**src/rtl/tl_sensor_cond.sv**
```systemverilog
// rtl/tl_sensor_cond.sv - vehicle-detector conditioner (sync, on/off qualify, stuck detect); optional counters via TL_SENSOR_CNT_EN

module tl_sensor_chan #(
    parameter int ON_CYC    = 3,
    parameter int OFF_CYC   = 4,
    parameter int STUCK_CYC = 1000,
    parameter int CNT_W     = 10
) (
    input  logic clk,
    input  logic reset,
    input  logic raw_i,
    output logic t_o,
    output logic fault_o,
    output logic rise_o
);
    typedef enum logic [1:0] {IDLE, QUAL_ON, ACTIVE, QUAL_OFF} state_t;

    localparam logic [CNT_W-1:0] ONE     = CNT_W'(1);
    localparam logic [CNT_W-1:0] ON_L    = CNT_W'(ON_CYC);
    localparam logic [CNT_W-1:0] OFF_L   = CNT_W'(OFF_CYC);
    localparam logic [CNT_W-1:0] STUCK_L = CNT_W'(STUCK_CYC);

    logic             sync1_q, s_q;
    state_t           state_q, state_d;
    logic [CNT_W-1:0] qcnt_q, qcnt_d, hcnt_q, hcnt_d, qnext;
    logic             fault_q, fault_d, t_q, t_d;

    // Two-flop synchronizer, then state, counters and registered outputs
    always_ff @(posedge clk) begin
        if (reset) begin
            sync1_q <= 1'b0;
            s_q     <= 1'b0;
            state_q <= IDLE;
            qcnt_q  <= '0;
            hcnt_q  <= '0;
            fault_q <= 1'b0;
            t_q     <= 1'b0;
        end else begin
            sync1_q <= raw_i;
            s_q     <= sync1_q;
            state_q <= state_d;
            qcnt_q  <= qcnt_d;
            hcnt_q  <= hcnt_d;
            fault_q <= fault_d;
            t_q     <= t_d;
        end
    end

    // Qualification FSM, stuck-high counter and the forced-on output decode
    always_comb begin
        state_d = state_q;
        qcnt_d  = qcnt_q;
        qnext   = qcnt_q + ONE;
        case (state_q)
            IDLE: begin
                if (s_q) begin
                    if (ON_CYC == 1) begin
                        state_d = ACTIVE;
                        qcnt_d  = '0;
                    end else begin
                        state_d = QUAL_ON;
                        qcnt_d  = ONE;
                    end
                end
            end
            QUAL_ON: begin
                if (!s_q) begin
                    state_d = IDLE;
                    qcnt_d  = '0;
                end else if (qnext == ON_L) begin
                    state_d = ACTIVE;
                    qcnt_d  = '0;
                end else begin
                    qcnt_d  = qnext;
                end
            end
            ACTIVE: begin
                if (!s_q) begin
                    if (OFF_CYC == 1) begin
                        state_d = IDLE;
                        qcnt_d  = '0;
                    end else begin
                        state_d = QUAL_OFF;
                        qcnt_d  = ONE;
                    end
                end
            end
            QUAL_OFF: begin
                if (s_q) begin
                    state_d = ACTIVE;
                    qcnt_d  = '0;
                end else if (qnext == OFF_L) begin
                    state_d = IDLE;
                    qcnt_d  = '0;
                end else begin
                    qcnt_d  = qnext;
                end
            end
            default: begin
                state_d = IDLE;
                qcnt_d  = '0;
            end
        endcase

        if (!s_q) begin
            hcnt_d = '0;
        end else if (hcnt_q == STUCK_L) begin
            hcnt_d = hcnt_q;
        end else begin
            hcnt_d = hcnt_q + ONE;
        end

        fault_d = fault_q | (hcnt_d == STUCK_L);
        t_d     = fault_d | (state_d == ACTIVE) | (state_d == QUAL_OFF);
        rise_o  = (state_d == ACTIVE) & ((state_q == IDLE) | (state_q == QUAL_ON));
    end

    assign t_o     = t_q;
    assign fault_o = fault_q;
endmodule

module tl_sensor_cond #(
    parameter int ON_CYC    = 3,
    parameter int OFF_CYC   = 4,
    parameter int STUCK_CYC = 1000,
    parameter int CNT_W     = 10
) (
    input  logic       clk,
    input  logic       reset,
    input  logic       raw_a,
    input  logic       raw_b,
    output logic       Ta,
    output logic       Tb,
    output logic       fault_a,
    output logic       fault_b
`ifdef TL_SENSOR_CNT_EN
    ,
    input  logic       cnt_clr,
    output logic [7:0] veh_cnt_a,
    output logic [7:0] veh_cnt_b
`endif
);
    logic rise_a, rise_b;

    tl_sensor_chan #(.ON_CYC(ON_CYC), .OFF_CYC(OFF_CYC), .STUCK_CYC(STUCK_CYC), .CNT_W(CNT_W)) u_chan_a (
        .clk(clk), .reset(reset), .raw_i(raw_a), .t_o(Ta), .fault_o(fault_a), .rise_o(rise_a)
    );

    tl_sensor_chan #(.ON_CYC(ON_CYC), .OFF_CYC(OFF_CYC), .STUCK_CYC(STUCK_CYC), .CNT_W(CNT_W)) u_chan_b (
        .clk(clk), .reset(reset), .raw_i(raw_b), .t_o(Tb), .fault_o(fault_b), .rise_o(rise_b)
    );

`ifdef TL_SENSOR_CNT_EN
    logic [7:0] veh_a_q, veh_b_q;

    // Saturating qualified-arrival counters; clear beats a same-cycle increment
    always_ff @(posedge clk) begin
        if (reset || cnt_clr) begin
            veh_a_q <= 8'd0;
            veh_b_q <= 8'd0;
        end else begin
            if (rise_a && veh_a_q != 8'hFF) veh_a_q <= veh_a_q + 8'd1;
            if (rise_b && veh_b_q != 8'hFF) veh_b_q <= veh_b_q + 8'd1;
        end
    end

    assign veh_cnt_a = veh_a_q;
    assign veh_cnt_b = veh_b_q;
`else
    logic unused_rise;
    assign unused_rise = rise_a ^ rise_b;
`endif
endmodule

```
**config.mk**
```make
export PLATFORM = asap7
export DESIGN_NAME = tl_sensor_cond
export DESIGN_NICKNAME = d
export VERILOG_FILES = /design/src/rtl/tl_sensor_cond.sv
export SDC_FILE = /design/constraint.sdc
export NUM_CORES = 1
export LEC_CHECK = 0
export ABC_AREA = 1
export BUFFER_PORTS_ARGS = -buffer_cell BUFx2_ASAP7_75t_R
export CORE_UTILIZATION = 55
export CORNER = TC
export CTS_CLUSTER_DIAMETER = 20
export DETAILED_ROUTE_END_ITERATION = 10
export HOLD_SLACK_MARGIN = 10.0
export PLACE_DENSITY = 0.74
export SETUP_SLACK_MARGIN = 5.0
export SYNTH_ARGS = -nofsm -noshare
export SYNTH_HDL_FRONTEND = slang
export SYNTH_SLANG_ARGS = --single-unit
```
**constraint.sdc**
```tcl
# times in ps, capacitances in fF
create_clock -name clk -period 980 [get_ports clk]
set_clock_uncertainty 20 [all_clocks]
set_input_delay 196 -clock clk [delete_from_list [all_inputs] [get_ports clk]]
set_output_delay 196 -clock clk [all_outputs]
set_load 1 [all_outputs]
```
==> results.sh, run 1 <==
export IMPL_cp_top_family="buffers and inverters"
export IMPL_path_max_fanout=30
export IMPL_root_buffer="BUFx2"
export IMPL_grt_max_degree=31
export IMPL_synth_fa_ha_area_share_pct=0
export IMPL_cts_resized=0
export IMPL_dieArea_um2=122
export IMPL_crit_type="in2reg"
export IMPL_netlist_area_um2=45.2
export IMPL_maxCapViolations=0
export IMPL_via_per_inst=6.28
export IMPL_cp_startpoint="reset"
export IMPL_tightest_slew_ps=165
export IMPL_routabilityCongestion=0.538
export IMPL_yosys_most_used_dff="DFFHQNx1"
export IMPL_first_iter_violations=33
export IMPL_path_buf_inv=2
export IMPL_synth_nets=371
export IMPL_period_share_pct=42.2
export IMPL_worst_path_largest_cell_delay_ps=97
export IMPL_setup_viol=0
export IMPL_drive_above_1_share_pct=19.9
export IMPL_finalSetupTns_ps=0
export IMPL_fmax_mhz=2420
export IMPL_synth_simple_area_share_pct=36.5
export IMPL_irDropWorstVdd_mv=0.737
export IMPL_num_rows=33
export IMPL_core_um2=80.4
export IMPL_worstSetupStartpointType="input port"
export IMPL_synth_commonest_cells="52 x DFFHQNx1, 51 x NOR2x1, 49 x INVx1"
export IMPL_synth_top_area_share_pct=33.6
export IMPL_dp_hpwl_um=488
export IMPL_track_usage_pct=6.69
export IMPL_overflow=0
export IMPL_vias=2749
export IMPL_yosysSeqAreaShare_pct=33.6
export IMPL_dr_pass1_iters=2
export IMPL_numCtsBuffers=5
export IMPL_hp_start="u_chan_b.sync1_q$_SDFF_PP0_"
export IMPL_ys_types=32
export IMPL_crit_slowest_cell="INVx1"
export IMPL_async_flop_share_pct=0
export IMPL_drt_total_wl_um=630
export IMPL_synth_area_leader_cell="DFFHQNx1"
export IMPL_grt_setup_unrepaired="false"
export IMPL_ys_seq_elements=52
export IMPL_wire_per_inst_um=1.44
export IMPL_critPathArrivalTime_ps=453
export IMPL_n_antenna_cell=0
export IMPL_grt_pass1_wl_mm=1.10
export IMPL_clk_pin_slew_ps=47
export IMPL_slew_headroom_pct=48.5
export IMPL_required_ps=1019
export IMPL_path_cells="BUFx2, INVx1, OA211x2"
export IMPL_r2r_start="u_chan_b.s_q$_SDFF_PP0_"
export IMPL_die_h_um=11.1
export IMPL_fin_crit_ps=414
export IMPL_nets=375
export IMPL_power_share_sequential_pct=66.3
export IMPL_pwr_share_comb_pct=5.7
export IMPL_clk_latency_ps=59
export IMPL_status="finished, final reports clean"
export IMPL_area_delta_synth_final_pct=4.78
export IMPL_synth_compound_area_share_pct=17.2
export IMPL_cts_tree="built"
export IMPL_ys_top_cells_by_area="DFFHQNx1 34%, NOR2x1 9.9%, AOI21x1 8.3%, NAND2x1 7.6%, OAI21x1 5.2%"
export IMPL_drv_slew=0
export IMPL_grt_pass1_vias=2702
export IMPL_h_tree_depth=2
export IMPL_numPortBuffers=7
export IMPL_post_cts_setup_buffers=0
export IMPL_yosysMostFrequentCell="DFFHQNx1"
export IMPL_hold_buffers=0
export IMPL_synth_comb_area_leader="simple AND/OR/NAND/NOR gates"
export IMPL_p_sw_mw=0.0253
export IMPL_syn_inst=367
export IMPL_cts_path_max_buffers=2
export IMPL_power_density_nw_per_um2=2040
export IMPL_ant_nets=0
export IMPL_leakagePower_nw=41.4
export IMPL_cts_num_sinks=52
export IMPL_synthXorXnorAreaFrac_pct=5.36
export IMPL_clockPowerShare_pct=28.0
export IMPL_switching_share_pct=26.2
export IMPL_die_w_um=11.1
export IMPL_avgSynthCellArea_um2=0.123
export IMPL_internal_power_mw=0.0711
export IMPL_start_util_pct=56.2
export IMPL_route_detailed_drc=0
export IMPL_yosys_warnings=1
export IMPL_finalHoldViolCount=0
export IMPL_hold_ws_ps=24.2
export IMPL_hold_class="reg2reg"
export IMPL_io_pins=8
export IMPL_worstSetupEndpointType="flop"
==> path summary, 6_finish.rpt <==
path                                     endpoint  slack [ps]  cells past startpoint
setup / recovery    u_chan_b.hcnt_q[7]$_SDFF_PP0_         566                      3
hold / removal            u_chan_b.s_q$_SDFF_PP0_          24                      1
setup reg to reg  u_chan_b.qcnt_q[3]$_SDFFE_PP0P_         590                      8
hold reg to reg           u_chan_b.s_q$_SDFF_PP0_          24                      1
==> routing by layer <==
| metal | track usage, % | share of wire (%) | wire [um] | vias to the layer above |
|---|---|---|---|---|
| M1 | - | - | - | 1167 |
| M2 | 14.9 | 42 | 263 | 1512 |
| M3 | 14.2 | 52 | 326 | 60 |
| M4 | 1.81 | 5.1 | 32 | 10 |
| M5 | 1.47 | 1.3 | 8 | 0 |
| M6 | 0 | 0 | 0 | 0 |
| M7 | 0 | 0 | 0 | - |
==> stage by stage <==
step,util [%],power (mW),cell area [um^2],setup slack (ps),instances
3_5_place_dp,58.2,0.0724,46.8,501,430
3_3_place_gp,58.2,0.0724,46.8,502,430
2_1_floorplan,-,0.0720,45.2,627,367
5_1_grt,58.9,0.0990,47.3,561,438
6_report,58.9,0.0964,47.3,566,438
4_1_cts,58.9,0.0974,47.3,568,438
==> layout by cell type, fill, tap and decap left out, drive strengths merged <==
| cell type | count |
|---|---|
| OAI21 | 20 |
| DFFHQN | 52 |
| OA211 | 1 |
| AND4 | 1 |
| AND2 | 23 |
| OR3 | 9 |
| NAND2 | 42 |
| AO221 | 1 |
| OR2 | 1 |
| AO21 | 10 |
| AND3 | 14 |
| XOR2 | 12 |
| BUF | 12 |
| AOI22 | 1 |
| OA21 | 4 |
| NOR3 | 5 |
| XNOR2 | 3 |
| AOI21 | 32 |
| INV | 57 |
| OR4 | 7 |
| NOR2 | 56 |
| NAND3 | 9 |
==> power by group through the flow <==
stage	sequential [mW]	clock [mW]	combinational, mW
3_3_place_gp	0.0668	0	0.00555
3_5_place_dp	0.0668	0	0.00555
4_1_cts	0.0639	0.0279	0.00558
6_report	0.0639	0.0270	0.00554
5_1_grt	0.0640	0.0292	0.00584
2_1_floorplan	0.0665	0	0.00547
==> area by class of cell <==
type / count / area, um^2
Fill cell: 453 / 33.0
Multi-Input combinational cell: 251 / 26.7
Sequential cell: 52 / 15.2
Inverter: 54 / 2.48
Tap cell: 66 / 1.92
Timing Repair Buffer: 7 / 0.510
Clock buffer: 5 / 0.365
Clock inverter: 3 / 0.219
==> state kept, by name, summed over array words and instances (netlist names), 2 cells and up <==
register and flops:
u_chan_a.hcnt_q 10, u_chan_b.hcnt_q 10, u_chan_a.qcnt_q 10, u_chan_a.state_q 2, u_chan_b.state_q 2, u_chan_b.qcnt_q 10
==> cells by family after synthesis <==
group / Yosys count
buffers and inverters: 64
DFF: 52
xor gates and xnor gates: 15
and+or+nand+nor: 167
AOI/OAI and AO/OA: 69
Note: power is estimated with default switching activity, not from simulation.
==> inputs of run 2 (changes only) <==
==> constraint.sdc (replaced) <==
# times in ps, capacitances in fF
create_clock -name clk -period 430 [get_ports clk]
set_clock_uncertainty 20 [all_clocks]
set_input_delay 86 -clock clk [delete_from_list [all_inputs] [get_ports clk]]
set_output_delay 86 -clock clk [all_outputs]
set_load 1 [all_outputs]
==> run 2 against run 1 <==
Net effect:
- wire length down 0.63%
- sequential share of layout area down 0.31 points
- sequential cell count unchanged
- hold slack worse by 7.5 ps
- sequential power up 130%
- global-route usage up 0.14 points
- cell count up 0.46%
- critical path depth up 7
- largest power group unchanged
==> results.sh, run 2 (same netlist as run 1, synthesis figures left out) <==
export IMPL_status="finished, final reports clean"
export IMPL_numPortBuffers=7
export IMPL_power_density_nw_per_um2=5000
export IMPL_final_common_cell="DFFHQNx1"
export IMPL_route_detailed_drc=0
export IMPL_routabilityCongestion=0.518
export IMPL_drive_above_1_share_pct=20.3
export IMPL_path_cells="NOR2x2, AND3x4, NAND2x2, XOR2x1, INVx2, NAND2x2, INVx4, AOI21x1, NOR3x2, NOR2x1"
export IMPL_cts_num_sinks=52
export IMPL_die_h_um=11.1
export IMPL_h_tree_depth=2
export IMPL_clk_latency_ps=60
export IMPL_path_max_fanout=6
export IMPL_tightest_slew_ps=142
export IMPL_hold_buffers=0
export IMPL_nets=377
export IMPL_cts_tree="built"
export IMPL_area_delta_synth_final_pct=5.81
export IMPL_fmax_mhz=2800
export IMPL_finalSetupTns_ps=0
export IMPL_vias=2693
export IMPL_grt_setup_unrepaired="false"
export IMPL_power_mw=0.239
export IMPL_worstSetupStartpointType="flop"
export IMPL_post_cts_setup_buffers=0
export IMPL_path_buf_inv=2
export IMPL_leakagePower_nw=42.2
export IMPL_grt_pass1_vias=2665
export IMPL_route_m3_wl_um=318
export IMPL_fin_crit_ps=358
export IMPL_grt_pass1_wl_mm=1.12
export IMPL_track_usage_pct=6.83
export IMPL_cts_path_max_buffers=2
export IMPL_numCtsBuffers=5
export IMPL_ant_nets=0
export IMPL_dr_pass1_iters=3
export IMPL_period_share_pct=83.2
export IMPL_hold_class="in2reg"
export IMPL_core_um2=80.4
export IMPL_die_w_um=11.1
export IMPL_worstSetupEndpointType="flop"
export IMPL_finalHoldViolCount=0
export IMPL_num_rows=33
export IMPL_worst_path_largest_cell_delay_ps=83
export IMPL_routed_top_layer="M5"
export IMPL_cpMostUsedCell="NAND2x2"
export IMPL_via_per_inst=6.12
export IMPL_maxCapViolations=0
export IMPL_clk_pin_slew_ps=50
export IMPL_crit_type="reg2reg"
export IMPL_rrSetupSlack_ps=72
export IMPL_irDropWorstVdd_mv=1.72
export IMPL_drt_total_wl_um=626
export IMPL_critPathArrivalTime_ps=382
export IMPL_cts_resized=0
export IMPL_dp_hpwl_um=490
export IMPL_overflow=0
export IMPL_wl_m4_um=27
export IMPL_io_pins=8
export IMPL_wirelength_m2_um=270
export IMPL_crit_slowest_cell="DFFHQNx1"
export IMPL_start_util_pct=56.2
export IMPL_wire_per_inst_um=1.42
export IMPL_slew_headroom_pct=55.6
export IMPL_first_iter_violations=30
export IMPL_n_antenna_cell=0
export IMPL_cp_top_family="simple AND/OR/NAND/NOR gates"
export IMPL_final_cell_mix="52 x DFFHQNx1, 51 x NOR2x1, 49 x INVx1"
export IMPL_grt_max_degree=18
export IMPL_root_buffer="BUFx2"
export IMPL_required_ps=454
export IMPL_setup_viol=0
export IMPL_drv_slew=0
export IMPL_dieArea_um2=122
-- run 2: cell count changes in the layout (fill, tap and decap cells not counted) --
cell,previous run,this run
INVx3,4,1
BUFx10,0,2
BUFx3,0,2
INVx5,0,1
-- run 2: power by group --
part / switching [mW] / internal [mW] / leakage [nW] / total, mW
logic: 0.00934 / 0.00397 / 29.7 / 0.0133
clock network: 0.0475 / 0.0330 / 1.08 / 0.0805
registers: 0.00197 / 0.143 / 11.4 / 0.145
-- run 2: through the flow --
stage               worst slack [ps]  cell area (um^2)  hold WS, ps  std cells  utilization (%)
detailed placement              76.4              46.9         29.5        432             58.4
CTS                             69.9              47.8         15.9        440             59.5
global placement                80.8              46.9         29.2        432             58.4
floorplan                       95.6              45.2         28.9        367                -
finish                          72.3              47.8         16.7        440             59.5
global route                    56.6              47.8         12.4        440             59.5
-- run 2: area by class of cell --
cell class              count  area, um^2
clock buffers               7       0.773
repair buffers              9       0.685
flip-flops and latches     52        15.2
fillers                   423        32.5
well taps                  66        1.92
inverters                  54        2.48
clock inverters             1       0.102
multi-input cells         251        26.7
-- run 2: final timing paths --
path / startpoint / endpoint / depth (start not counted)
min reg2reg: u_chan_a.sync1_q$_SDFF_PP0_ / u_chan_a.s_q$_SDFF_PP0_ / 1
min: raw_b / u_chan_b.sync1_q$_SDFF_PP0_ / 2
max reg2reg: u_chan_a.qcnt_q[0]$_SDFFE_PP0P_ / u_chan_a.qcnt_q[3]$_SDFFE_PP0P_ / 10
max: u_chan_a.qcnt_q[0]$_SDFFE_PP0P_ / u_chan_a.qcnt_q[3]$_SDFFE_PP0P_ / 10
-- run 2: worst register-to-register path: stages, from the launching register on --
cell	delay, ps
DFFHQNx1	83
NOR2x2	29
AND3x4	37
NAND2x2	17
XOR2x1	25
INVx2	14
NAND2x2	19
INVx4	12
AOI21x1	40
NOR3x2	33
NOR2x1	15
-- run 2: per-layer routing --
layer | GRT usage, % | vias to the layer above
M2 | 15.5 | 1456
M3 | 14.4 | 58
M4 | 1.77 | 7
M5 | 1.30 | 0
M6 | 0 | 0
M7 | 0 | -
M1 | - | 1172
==> inputs of run 3 (changes only) <==
--- a/config.mk
+++ b/config.mk
@@ -12,7 +12,7 @@
 export CTS_CLUSTER_DIAMETER = 20
 export DETAILED_ROUTE_END_ITERATION = 10
 export HOLD_SLACK_MARGIN = 10.0
-export PLACE_DENSITY = 0.74
+export PLACE_DENSITY = 0.77
 export SETUP_SLACK_MARGIN = 5.0
 export SYNTH_ARGS = -nofsm -noshare
 export SYNTH_HDL_FRONTEND = slang
==> constraint.sdc (replaced) <==
# times in ps, capacitances in fF
create_clock -name clk -period 318 [get_ports clk]
set_clock_uncertainty 20 [all_clocks]
set_input_delay 63.6 -clock clk [delete_from_list [all_inputs] [get_ports clk]]
set_output_delay 63.6 -clock clk [all_outputs]
set_load 1 [all_outputs]
==> run 3 against run 2 <==
Net effect:
- critical path depth grew 1
- maximum frequency grew 13%
- largest cell class unchanged
- cell count grew 11%
- final area grew 9.1%
- sequential cell count is the same
- combinational power grew 77%
- global-route usage grew 0.67 points
- register-to-register slack lost 72 ps
- clock power grew 48%
- critical path type unchanged
- largest power group unchanged
- total power grew 42%
- die area is the same
- non-clock buffer count grew 47
==> results.sh, run 3 (same netlist as run 1, synthesis figures left out) <==
export IMPL_status="finished, final reports clean"
export IMPL_dp_cells=468
export IMPL_worstSetupEndpointType="flop"
export IMPL_die_w_um=11.1
export IMPL_maxCapViolations=0
export IMPL_wire_per_inst_um=1.41
export IMPL_dp_hpwl_um=535
export IMPL_io_pins=8
export IMPL_dr_pass1_iters=2
export IMPL_fin_cells=487
export IMPL_num_rows=33
export IMPL_path_cells="NOR2x2, AND3x4, NAND2x2, XOR2x1, INVx2, NAND2x2, INVx4, AOI21x1, BUFx3, OAI21x1, AOI21x1"
export IMPL_pwr_share_comb_pct=7.0
export IMPL_drv_slew=0
export IMPL_finalSetupTns_ps=0
export IMPL_fmax_mhz=3150
export IMPL_cts_path_max_buffers=2
export IMPL_hold_class="in2reg"
export IMPL_critPathArrivalTime_ps=342
export IMPL_power_density_nw_per_um2=6490
export IMPL_worstSetupStartpointType="flop"
export IMPL_slew_headroom_pct=58.2
export IMPL_dieArea_um2=122
export IMPL_numPortBuffers=7
export IMPL_fin_crit_ps=317
export IMPL_n_antenna_cell=0
export IMPL_p_sw_mw=0.0848
export IMPL_cts_num_sinks=52
export IMPL_nets=424
export IMPL_worst_path_largest_cell_delay_ps=72
export IMPL_cp_top_family="simple AND/OR/NAND/NOR gates"
export IMPL_power_mw=0.339
export IMPL_numCtsBuffers=5
export IMPL_clockPowerShare_pct=35.2
export IMPL_grt_pass1_vias=2864
export IMPL_hold_ws_ps=20.0
export IMPL_final_cell_area_um2=52.2
export IMPL_crit_type="reg2reg"
export IMPL_required_ps=343
export IMPL_crit_slowest_cell="DFFHQNx1"
export IMPL_final_cell_mix="52 x DFFHQNx1, 49 x INVx1, 49 x NOR2x1"
export IMPL_grt_setup_unrepaired="true"
export IMPL_first_iter_violations=42
export IMPL_drt_total_wl_um=687
export IMPL_internal_power_mw=0.254
export IMPL_final_common_cell="DFFHQNx1"
export IMPL_place_area_um2=50.2
export IMPL_vias=2947
export IMPL_tightest_slew_ps=134
export IMPL_leakagePower_nw=51.3
export IMPL_irDropWorstVdd_mv=2.86
export IMPL_grt_pass1_wl_mm=1.22
export IMPL_period_share_pct=99.8
export IMPL_route_detailed_drc=0
export IMPL_core_um2=80.4
export IMPL_overflow=0
export IMPL_area_delta_synth_final_pct=15.4
export IMPL_finalHoldViolCount=0
export IMPL_h_tree_depth=2
export IMPL_root_buffer="BUFx2"
export IMPL_clk_latency_ps=61
export IMPL_routabilityCongestion=0.506
export IMPL_cts_tree="built"
export IMPL_path_max_fanout=4
export IMPL_power_share_sequential_pct=57.8
export IMPL_clk_pin_slew_ps=51
export IMPL_die_h_um=11.1
export IMPL_start_util_pct=56.2
export IMPL_switching_share_pct=25.0
export IMPL_ant_nets=0
export IMPL_setup_viol=0
export IMPL_track_usage_pct=7.50
export IMPL_path_buf_inv=3
export IMPL_via_per_inst=6.05
export IMPL_drive_above_1_share_pct=29.9
export IMPL_grt_max_degree=29
-- run 3: changes by cell type in the layout (fill, tap and decap cells not counted), sizes merged --
cell	delta
INV	+1
BUF	+46
-- run 3: per-stage QoR --
| stage | util [%] | setup WS [ps] |
|---|---|---|
| 2_1_floorplan | - | -14.0 |
| 3_3_place_gp | 62.5 | -0.304 |
| 3_5_place_dp | 62.5 | -6.98 |
| 4_1_cts | 64.8 | -0.425 |
| 5_1_grt | 64.9 | -8.49 |
| 6_report | 64.9 | 0.794 |
-- run 3: power by group through the flow --
stage / logic, mW / registers, mW / clock network [mW]
global route: 0.0247 / 0.196 / 0.126
floorplan: 0.0170 / 0.205 / 0
finish: 0.0236 / 0.196 / 0.119
detailed placement: 0.0227 / 0.205 / 0
global placement: 0.0226 / 0.205 / 0
CTS: 0.0237 / 0.196 / 0.121
-- run 3: timing repair --
| item | in CTS | in global routing |
|---|---|---|
| setup buffers | 6 | 1 |
| gates resized for setup | 1 | 0 |
| endpoints found under the setup margin | 16 | 21 |
| hold buffers | 4 | 0 |
| hold endpoints to repair | 2 | 0 |
| pin swaps | 6 | 16 |
-- run 3: tightest hold or removal path, stage by stage --
cell and delay [ps]:
BUFx2 16, NOR2x1 18, AND2x2 25
-- run 3: layout make-up --
| class | count | area, um^2 |
|---|---|---|
| Fill cell | 422 | 28.2 |
| Multi-Input combinational cell | 251 | 26.9 |
| Sequential cell | 52 | 15.2 |
| Timing Repair Buffer | 56 | 4.74 |
| Inverter | 54 | 2.48 |
| Tap cell | 66 | 1.92 |
| Clock buffer | 6 | 0.802 |
| Clock inverter | 2 | 0.190 |
-- run 3: metal layers --
metal  GRT usage, %  vias up  wire length (um)
M2             16.4     1587               285
M1                -     1265                 -
M5             1.81        0                10
M7                0        -                 0
M3             16.3       88               359
M4             1.68        7                32
M6                0        0                 0
-- run 3: final timing paths --
check                                                startpoint  slack, ps  depth (start not counted)                         endpoint
worst max-delay path            u_chan_a.qcnt_q[1]$_SDFFE_PP0P_        0.8                         11  u_chan_a.qcnt_q[7]$_SDFFE_PP0P_
worst min-delay path                                      reset         20                          3    u_chan_a.hcnt_q[2]$_SDFF_PP0_
worst max register to register  u_chan_a.qcnt_q[1]$_SDFFE_PP0P_        0.8                         11  u_chan_a.qcnt_q[7]$_SDFFE_PP0P_
worst min register to register      u_chan_a.sync1_q$_SDFF_PP0_         27                          1          u_chan_a.s_q$_SDFF_PP0_
